**config.mk**
```make
export PLATFORM = ihp-sg13g2
export DESIGN_NAME = c3po_out_sink
export DESIGN_NICKNAME = d
export VERILOG_FILES = /design/src/rtl/c3po_sink_pkg.sv /design/src/rtl/c3po_sink_sat_cnt.sv /design/src/rtl/c3po_out_sink.sv
export SDC_FILE = /design/constraint.sdc
export NUM_CORES = 2
export LEC_CHECK = 0
export BUFFER_PORTS_ARGS = -buffer_cell sg13g2_buf_1
export CAP_MARGIN = 5
export CORE_ASPECT_RATIO = 0.8
export CORE_UTILIZATION = 45
export DETAILED_ROUTE_END_ITERATION = 8
export PLACE_DENSITY_LB_ADDON = 0.05
export SETUP_SLACK_MARGIN = 0.3
export SKIP_LAST_GASP = 1
export SLEW_MARGIN = 20
export SYNTH_ARGS = -nofsm -noshare
export SYNTH_HDL_FRONTEND = slang
export SYNTH_SLANG_ARGS = --single-unit
```
**constraint.sdc**
```tcl
create_clock -name sig_clock -period 1.45 [get_ports sig_clock]
set_clock_uncertainty 0.15 [all_clocks]
set_input_delay 0.0725 -clock sig_clock [delete_from_list [all_inputs] [get_ports sig_clock]]
set_output_delay 0.0725 -clock sig_clock [all_outputs]
set_load 0.1 [all_outputs]
```
**src/rtl/c3po_sink_pkg.sv**
```systemverilog
// -----------------------------------------------------------------------------
// c3po_sink_pkg
// Shared types and helpers for the C3PO output sink.
//   sink_state_e : reassembly FSM states (IDLE, COLLECT, DROP, HOLD)
//   err_cause_e  : reason an accepted beat was flagged as a framing error
//   BEAT_BYTES   : bytes carried by one beat
//   PKT_BYTES    : bytes in a fully reassembled packet word
//   mask_beat()  : zeroes every byte at or above the valid byte count
//   vbc_legal()  : checks a beat's valid byte count against its framing
// -----------------------------------------------------------------------------
package c3po_sink_pkg;

    localparam int BEAT_BYTES = 32;
    localparam int PKT_BYTES  = 160;
    localparam int BEAT_W     = BEAT_BYTES * 8;

    typedef enum logic [1:0] {
        IDLE,
        COLLECT,
        DROP,
        HOLD
    } sink_state_e;

    // ERR_NONE marks a beat that raised no error.
    typedef enum logic [2:0] {
        ERR_NONE,
        ERR_ORPHAN,
        ERR_NESTED_SOP,
        ERR_OVERFLOW,
        ERR_BAD_VBC
    } err_cause_e;

    // Keeps bytes below vbc and clears the rest. Full beats (vbc = 32) pass
    // through unchanged, so this can be applied to every stored beat.
    function automatic logic [BEAT_W-1:0] mask_beat(input logic [BEAT_W-1:0] data,
                                                    input logic [7:0]        vbc);
        logic [BEAT_W-1:0] res;
        res = '0;
        for (int b = 0; b < BEAT_BYTES; b++) begin
            if (b < int'(vbc)) begin
                res[8*b +: 8] = data[8*b +: 8];
            end
        end
        return res;
    endfunction

    // Middle beats must be full; the closing beat may carry 1..32 bytes.
    function automatic logic vbc_legal(input logic eop, input logic [7:0] vbc);
        if (eop) begin
            return (vbc >= 8'd1) && (vbc <= 8'(BEAT_BYTES));
        end
        return vbc == 8'(BEAT_BYTES);
    endfunction

endpackage

```
**src/rtl/c3po_sink_sat_cnt.sv**
```systemverilog
// -----------------------------------------------------------------------------
// c3po_sink_sat_cnt
// Saturating event counter with synchronous clear.
//   clock : rising-edge clock
//   reset : synchronous active-high reset, count returns to zero
//   clr   : synchronous clear, takes priority over inc
//   inc   : count one event this cycle
//   count : current count, sticks at all-ones
// -----------------------------------------------------------------------------
module c3po_sink_sat_cnt #(
    parameter int WIDTH = 8
) (
    input  logic             clock,
    input  logic             reset,
    input  logic             clr,
    input  logic             inc,
    output logic [WIDTH-1:0] count
);

    // Clear beats increment so a clear issued alongside an event still lands
    // at zero; once all-ones is reached further events are absorbed.
    always_ff @(posedge clock) begin
        if (reset) begin
            count <= '0;
        end else if (clr) begin
            count <= '0;
        end else if (inc && (count != '1)) begin
            count <= count + WIDTH'(1);
        end
    end

endmodule

```
**src/rtl/c3po_out_sink.sv**
```systemverilog
// -----------------------------------------------------------------------------
// c3po_out_sink
// Reassembles 32-byte C3PO output beats into one 160-byte packet word.
//   sig_clock, sig_reset        : clock and synchronous active-high reset
//   sig_i_sop/eop/val/vbc/data  : incoming beat and its framing
//   sig_ready                   : beat backpressure, low while a packet waits
//   sig_pkt_val/ready           : packet handshake toward the consumer
//   sig_pkt_data, sig_pkt_len   : reassembled packet and its byte length
//   sig_err_pulse               : one pulse per beat with a framing error
//   sig_cnt_pkt, sig_cnt_err    : saturating delivered-packet / error counts
//   sig_clr_cnt                 : synchronous clear of both counters
// -----------------------------------------------------------------------------
module c3po_out_sink
    import c3po_sink_pkg::*;
#(
    parameter int MAX_BEATS  = 5,
    parameter int CNT_SIZE_P = 8
) (
    input  logic                        sig_clock,
    input  logic                        sig_reset,
    input  logic                        sig_i_sop,
    input  logic                        sig_i_eop,
    input  logic                        sig_i_val,
    input  logic [7:0]                  sig_i_vbc,
    input  logic [BEAT_W-1:0]           sig_i_data,
    output logic                        sig_ready,
    output logic                        sig_pkt_val,
    input  logic                        sig_pkt_ready,
    output logic [MAX_BEATS*BEAT_W-1:0] sig_pkt_data,
    output logic [7:0]                  sig_pkt_len,
    output logic                        sig_err_pulse,
    output logic [CNT_SIZE_P-1:0]       sig_cnt_pkt,
    output logic [CNT_SIZE_P-1:0]       sig_cnt_err,
    input  logic                        sig_clr_cnt
);

    localparam int IDX_W = (MAX_BEATS > 1) ? $clog2(MAX_BEATS) : 1;

    sink_state_e                         state;
    sink_state_e                         state_next;
    err_cause_e                          err_cause;
    logic [IDX_W-1:0]                    beat_idx;
    logic [MAX_BEATS-1:0][BEAT_W-1:0]    pkt_buf;
    logic [7:0]                          pkt_len;
    logic [7:0]                          len_next;
    logic [BEAT_W-1:0]                   beat_masked;
    logic                                err_pulse;
    logic                                beat_acc;
    logic                                vbc_ok;
    logic                                do_start;
    logic                                do_store;
    logic                                pkt_take;
    logic                                err_now;

    assign beat_acc    = sig_i_val && sig_ready;
    assign vbc_ok      = vbc_legal(sig_i_eop, sig_i_vbc);
    assign beat_masked = mask_beat(sig_i_data, sig_i_vbc);
    assign pkt_take    = (state == HOLD) && sig_pkt_ready;
    assign err_now     = (err_cause != ERR_NONE);
    assign len_next    = 8'(BEAT_BYTES * int'(beat_idx) + int'(sig_i_vbc));

    // State register.
    always_ff @(posedge sig_clock) begin
        if (sig_reset) begin
            state <= IDLE;
        end else begin
            state <= state_next;
        end
    end

    // Next-state and datapath control. A sop beat accepted in IDLE, COLLECT
    // or DROP runs the shared START step at the bottom; a nested sop has
    // already claimed the beat's single error, so a bad vbc on that same beat
    // only redirects the state and is not reported a second time.
    always_comb begin
        state_next = state;
        do_start   = 1'b0;
        do_store   = 1'b0;
        err_cause  = ERR_NONE;
        case (state)
            IDLE: begin
                if (beat_acc) begin
                    if (sig_i_sop) begin
                        do_start = 1'b1;
                    end else begin
                        err_cause  = ERR_ORPHAN;
                        state_next = sig_i_eop ? IDLE : DROP;
                    end
                end
            end
            COLLECT: begin
                if (beat_acc) begin
                    if (sig_i_sop) begin
                        do_start  = 1'b1;
                        err_cause = ERR_NESTED_SOP;
                    end else if (!vbc_ok) begin
                        err_cause  = ERR_BAD_VBC;
                        state_next = sig_i_eop ? IDLE : DROP;
                    end else if (sig_i_eop) begin
                        do_store   = 1'b1;
                        state_next = HOLD;
                    end else if (int'(beat_idx) < MAX_BEATS - 1) begin
                        do_store = 1'b1;
                    end else begin
                        err_cause  = ERR_OVERFLOW;
                        state_next = DROP;
                    end
                end
            end
            DROP: begin
                if (beat_acc) begin
                    if (sig_i_sop) begin
                        do_start = 1'b1;
                    end else if (sig_i_eop) begin
                        state_next = IDLE;
                    end
                end
            end
            HOLD: begin
                if (sig_pkt_ready) begin
                    state_next = IDLE;
                end
            end
            default: begin
                state_next = IDLE;
            end
        endcase

        if (do_start) begin
            if (!vbc_ok) begin
                if (err_cause == ERR_NONE) begin
                    err_cause = ERR_BAD_VBC;
                end
                state_next = sig_i_eop ? IDLE : DROP;
            end else if (sig_i_eop) begin
                state_next = HOLD;
            end else begin
                state_next = COLLECT;
            end
        end
    end

    // Handshake outputs. Ready is forced low during reset so no beat can be
    // taken while the FSM is being cleared.
    always_comb begin
        sig_ready   = !sig_reset && (state != HOLD);
        sig_pkt_val = (state == HOLD);
    end

    // Packet buffer, length and error pulse. START wipes the whole buffer so
    // beats beyond the last stored one read back as zero. Stores use a
    // constant-index loop so the write slot never strays past the buffer.
    always_ff @(posedge sig_clock) begin
        if (sig_reset) begin
            pkt_buf   <= '0;
            beat_idx  <= '0;
            pkt_len   <= '0;
            err_pulse <= 1'b0;
        end else begin
            err_pulse <= err_now;
            if (do_start) begin
                pkt_buf    <= '0;
                pkt_buf[0] <= beat_masked;
                beat_idx   <= IDX_W'(1);
                if (sig_i_eop && vbc_ok) begin
                    pkt_len <= sig_i_vbc;
                end
            end else if (do_store) begin
                for (int k = 0; k < MAX_BEATS; k++) begin
                    if (beat_idx == IDX_W'(k)) begin
                        pkt_buf[k] <= beat_masked;
                    end
                end
                if (sig_i_eop) begin
                    pkt_len <= len_next;
                end else begin
                    beat_idx <= beat_idx + IDX_W'(1);
                end
            end
        end
    end

    assign sig_pkt_data  = pkt_buf;
    assign sig_pkt_len   = pkt_len;
    assign sig_err_pulse = err_pulse;

    c3po_sink_sat_cnt #(
        .WIDTH (CNT_SIZE_P)
    ) u_cnt_pkt (
        .clock (sig_clock),
        .reset (sig_reset),
        .clr   (sig_clr_cnt),
        .inc   (pkt_take),
        .count (sig_cnt_pkt)
    );

    c3po_sink_sat_cnt #(
        .WIDTH (CNT_SIZE_P)
    ) u_cnt_err (
        .clock (sig_clock),
        .reset (sig_reset),
        .clr   (sig_clr_cnt),
        .inc   (err_now),
        .count (sig_cnt_err)
    );

endmodule
```
==> flow_summary.json <==
{
  "fanout_violations": 1,
  "grt.busiest_layer": "Metal2",
  "critPathArrivalTime_ns": 1.96,
  "fp.dieW_um": 617,
  "nWellTaps": 0,
  "grt_overflow": 0,
  "rows": 122,
  "hold_slack_ns": -0.00862,
  "metal3_usage_pct": 27.7,
  "yosysWarnings": 1,
  "detail_route.vias_per_cell": 5.98,
  "multi_input_area_sq_um": 42600,
  "die_h_um": 500,
  "hold_class": "in -> reg",
  "grt_pass1_wl_mm": 571,
  "violations": "hold timing, fanout limit, setup timing",
  "synthTopCellsByArea": "dfrbpq_1 (53%), o21ai_1 (7.8%), nand3_1 (7.8%)",
  "start_util_pct": 45.4,
  "rsz0062_at_grt": "yes",
  "fmaxAchievable_ghz": 0.563,
  "ys_seq_area_share_pct": 52.7,
  "hold_buffers": 270,
  "post-route-min-period_ns": 1.78,
  "wl_mm": 418,
  "drcViolationCount": 0,
  "slowest_delay_ns": 0.26,
  "cts.path.max_buffers": 4,
  "grt_pass1_vias": 63700,
  "area_growth_pct": 43.9,
  "pwr_density_cell_nw_per_um2": 513,
  "dieArea_sq_um": 308000,
  "clkSlewWorstSetupHoldPaths_ns": 0.03,
  "core_area_sq_um": 268000,
  "relSlewSlack_pct": 77.2,
  "yosys.area.top_type": "dfrbpq_1",
  "synth_compound_area_share_pct": 18.4,
  "pin_count": 1578,
  "timing_hold_violations_final": 1,
  "synth.avg_cell_area_sq_um": 19.0,
  "final_net_count": 10900,
  "setup_viol": 1301,
  "ant_nets": 0,
  "gr-usage-metal4_pct": 1.58,
  "synth_cell_types": 35,
  "tritoncts": "built",
  "fin_ws_ns": -0.327,
  "nFillCells": 12800,
  "combPwrFrac_pct": 7.4,
  "p_sw_share_pct": 17.9,
  "ir_drop_v": 0.0250,
  "use_metal2_pct": 38.4,
  "clk_latency_ns": 0.44,
  "maxCapViolCount": 0,
  "layout-drive-gt1-share_pct": 19.0,
  "grt_max_degree": 17,
  "fin_crit_sh_pct": 123,
  "most-common-layout-cells": "buf_1 (2,116), tiehi (1,310), dfrbpq_1 (1,292)",
  "crit_type": "reg -> reg",
  "startpoint_type": "flip-flop",
  "first_iter_violations": 4634,
  "h-tree-depth": 5,
  "power_frac_clock_pct": 37.3,
  "worstPathRequired_ns": 1.63,
  "antenna_found_initial": 8,
  "fin_util_pct": 65.4,
  "report.final.slew_viol_count": 0,
  "crit_top_cell": "buf_16",
  "hpwl_mm": 340,
  "synth_seq_cells": 1310,
  "yosysTopAreaCellShare_pct": 52.7,
  "cts_buffers": 213,
  "muxShareOfSynthArea_pct": 3.95,
  "clock_sinks": 1310,
  "syn_area_sq_um": 122000,
  "synth_comb_area_leader": "compound AO/OA/AOI/OAI gates",
  "leakage_nw": 7400,
  "path_max_fanout": 8,
  "fin_setup_tns_ns": -285.79,
  "root_buffer": "buf_16",
  "yosys.area_share.simple_pct": 12.4,
  "synthCells": 6421,
  "numPortBuffers": 1577,
  "via_count": 63400,
  "seqPwrFrac_pct": 55.2,
  "dr.pass1.iters": 5,
  "grt_use_total_pct": 16.7,
  "regArea_sq_um": 64200,
  "status": "finished, violations left",
  "place_congestion": 0.611,
  "place_ws_ns": -0.832,
  "synthXorXnorAreaFrac_pct": 0.107,
  "cp_cell_sequence": "nand2b_1 -> or3_2 -> buf_8 -> or4_1 -> buf_8 -> buf_16 -> buf_16 -> buf_16 -> buf_16 -> o21ai_1 -> a21oi_2",
  "layout_commonest_cell": "buf_1",
  "p_int_mw": 73.7,
  "routedWlPerCell_um": 39.5,
  "cp_slowest_cell": "or3_2",
  "p_sw_mw": 16.1,
  "worstMarginPinSlew_ns": 0.572,
  "cp-end-kind": "flip-flop"
}
-- worst max-delay path, delay by kind of cell, from the launching register on --
family / cells / cell delay (ns)
and+or+nand+nor: 3 / 0.57
DFF: 1 / 0.18
buffers and inverters: 6 / 0.53
AOI/OAI and AO/OA: 2 / 0.22
-- final cells by class --
| type | instances | share of cell area [%] |
|---|---|---|
| antenna | 3 | 0.00932 |
| sequential | 1310 | 36.7 |
| timing repair buffer | 3610 | 27.8 |
| tie | 1310 | 5.43 |
| multi-input combinational | 4085 | 24.3 |
| clock inverter | 1 | 0.00414 |
| clock buffer | 217 | 5.62 |
| inverter | 56 | 0.177 |
-- final timing paths --
path | from | endpoint | slack, ns | depth (start not counted)
worst max-delay path | state[1] | sig_pkt_data[572] | -0.33 | 11
worst min-delay path | sig_i_vbc[2] | beat_idx[1] | -0.009 | 7
worst max register to register | state[1] | sig_pkt_data[572] | -0.33 | 11
worst min register to register | sig_pkt_data[736] | sig_pkt_data[736] | 0.15 | 2
-- power by group through the flow --
| stage | Combinational (mW) | Clock, mW | Sequential (mW) |
|---|---|---|---|
| floorplan | 2.70 | 0 | 51.2 |
| global placement | 5.99 | 0 | 50.0 |
| detailed placement | 6.01 | 0 | 50.0 |
| CTS | 6.53 | 33.5 | 49.6 |
| global route | 7.03 | 34.8 | 49.6 |
| finish | 6.68 | 33.5 | 49.6 |
-- metal layers --
metal | part of all wire [%] | up-vias | wire (um)
Metal1 | - | 30500 | -
Metal2 | 48 | 30500 | 202000
Metal3 | 45 | 2304 | 189000
Metal4 | 6.1 | 84 | 25400
Metal5 | 0.47 | - | 1980
-- per-stage QoR --
step | instances | power, mW | cell area (sq um) | hold WS, ns
2_1_floorplan | 7730 | 53.9 | 132000 | 0.0818
3_3_place_gp | 9953 | 56.0 | 151000 | 0.136
3_5_place_dp | 9966 | 56.0 | 151000 | 0.138
4_1_cts | 10500 | 89.6 | 172000 | -0.125
5_1_grt | 10600 | 91.5 | 175000 | -0.0645
6_report | 10600 | 89.8 | 175000 | -0.00862
-- cell families after synthesis --
logic type             count (synthesis)
multiplexers                         265
buffers and inverters               1025
AND/OR/NAND/NOR                     1663
XOR/XNOR                               9
AO/OA/AOI/OAI                       2148
other                                  1
flip-flops                          1310
-- cells in the mapped netlist (all sizes together) --
cell type       n
o21ai        1046
a21oi        1084
and3            4
a21o            4
inv            56
or2             3
nand4           5
nor2           34
a221oi          5
and2          170
dfrbpq       1310
dlygate4sd2     6
tiehi           1
buf           963
xnor2           9
nor3           25
and4            3
nand2b         14
nand3        1043
mux2          265
or3             6
nor4           12
nand3b          1
or4             4
a22oi           9
nand2          24
nor2b         315
-- repair_timing --
action | 4_1_cts | 5_1_grt
hold endpoints to repair | 1308 | 3
pin swaps | 598 | 172
gates resized for setup | 463 | 197
setup buffers | 84 | 51
endpoints found under the setup margin | 2616 | 2617
-- registers in the layout, indices dropped and copies added, names as in the netlist --
name and flops:
beat_idx 3, sig_err_pulse 1, sig_pkt_data 1280, sig_pkt_len 8, state 2, u_cnt_err.count 8
u_cnt_pkt.count 8
Note: power is estimated with default switching activity, not from simulation.
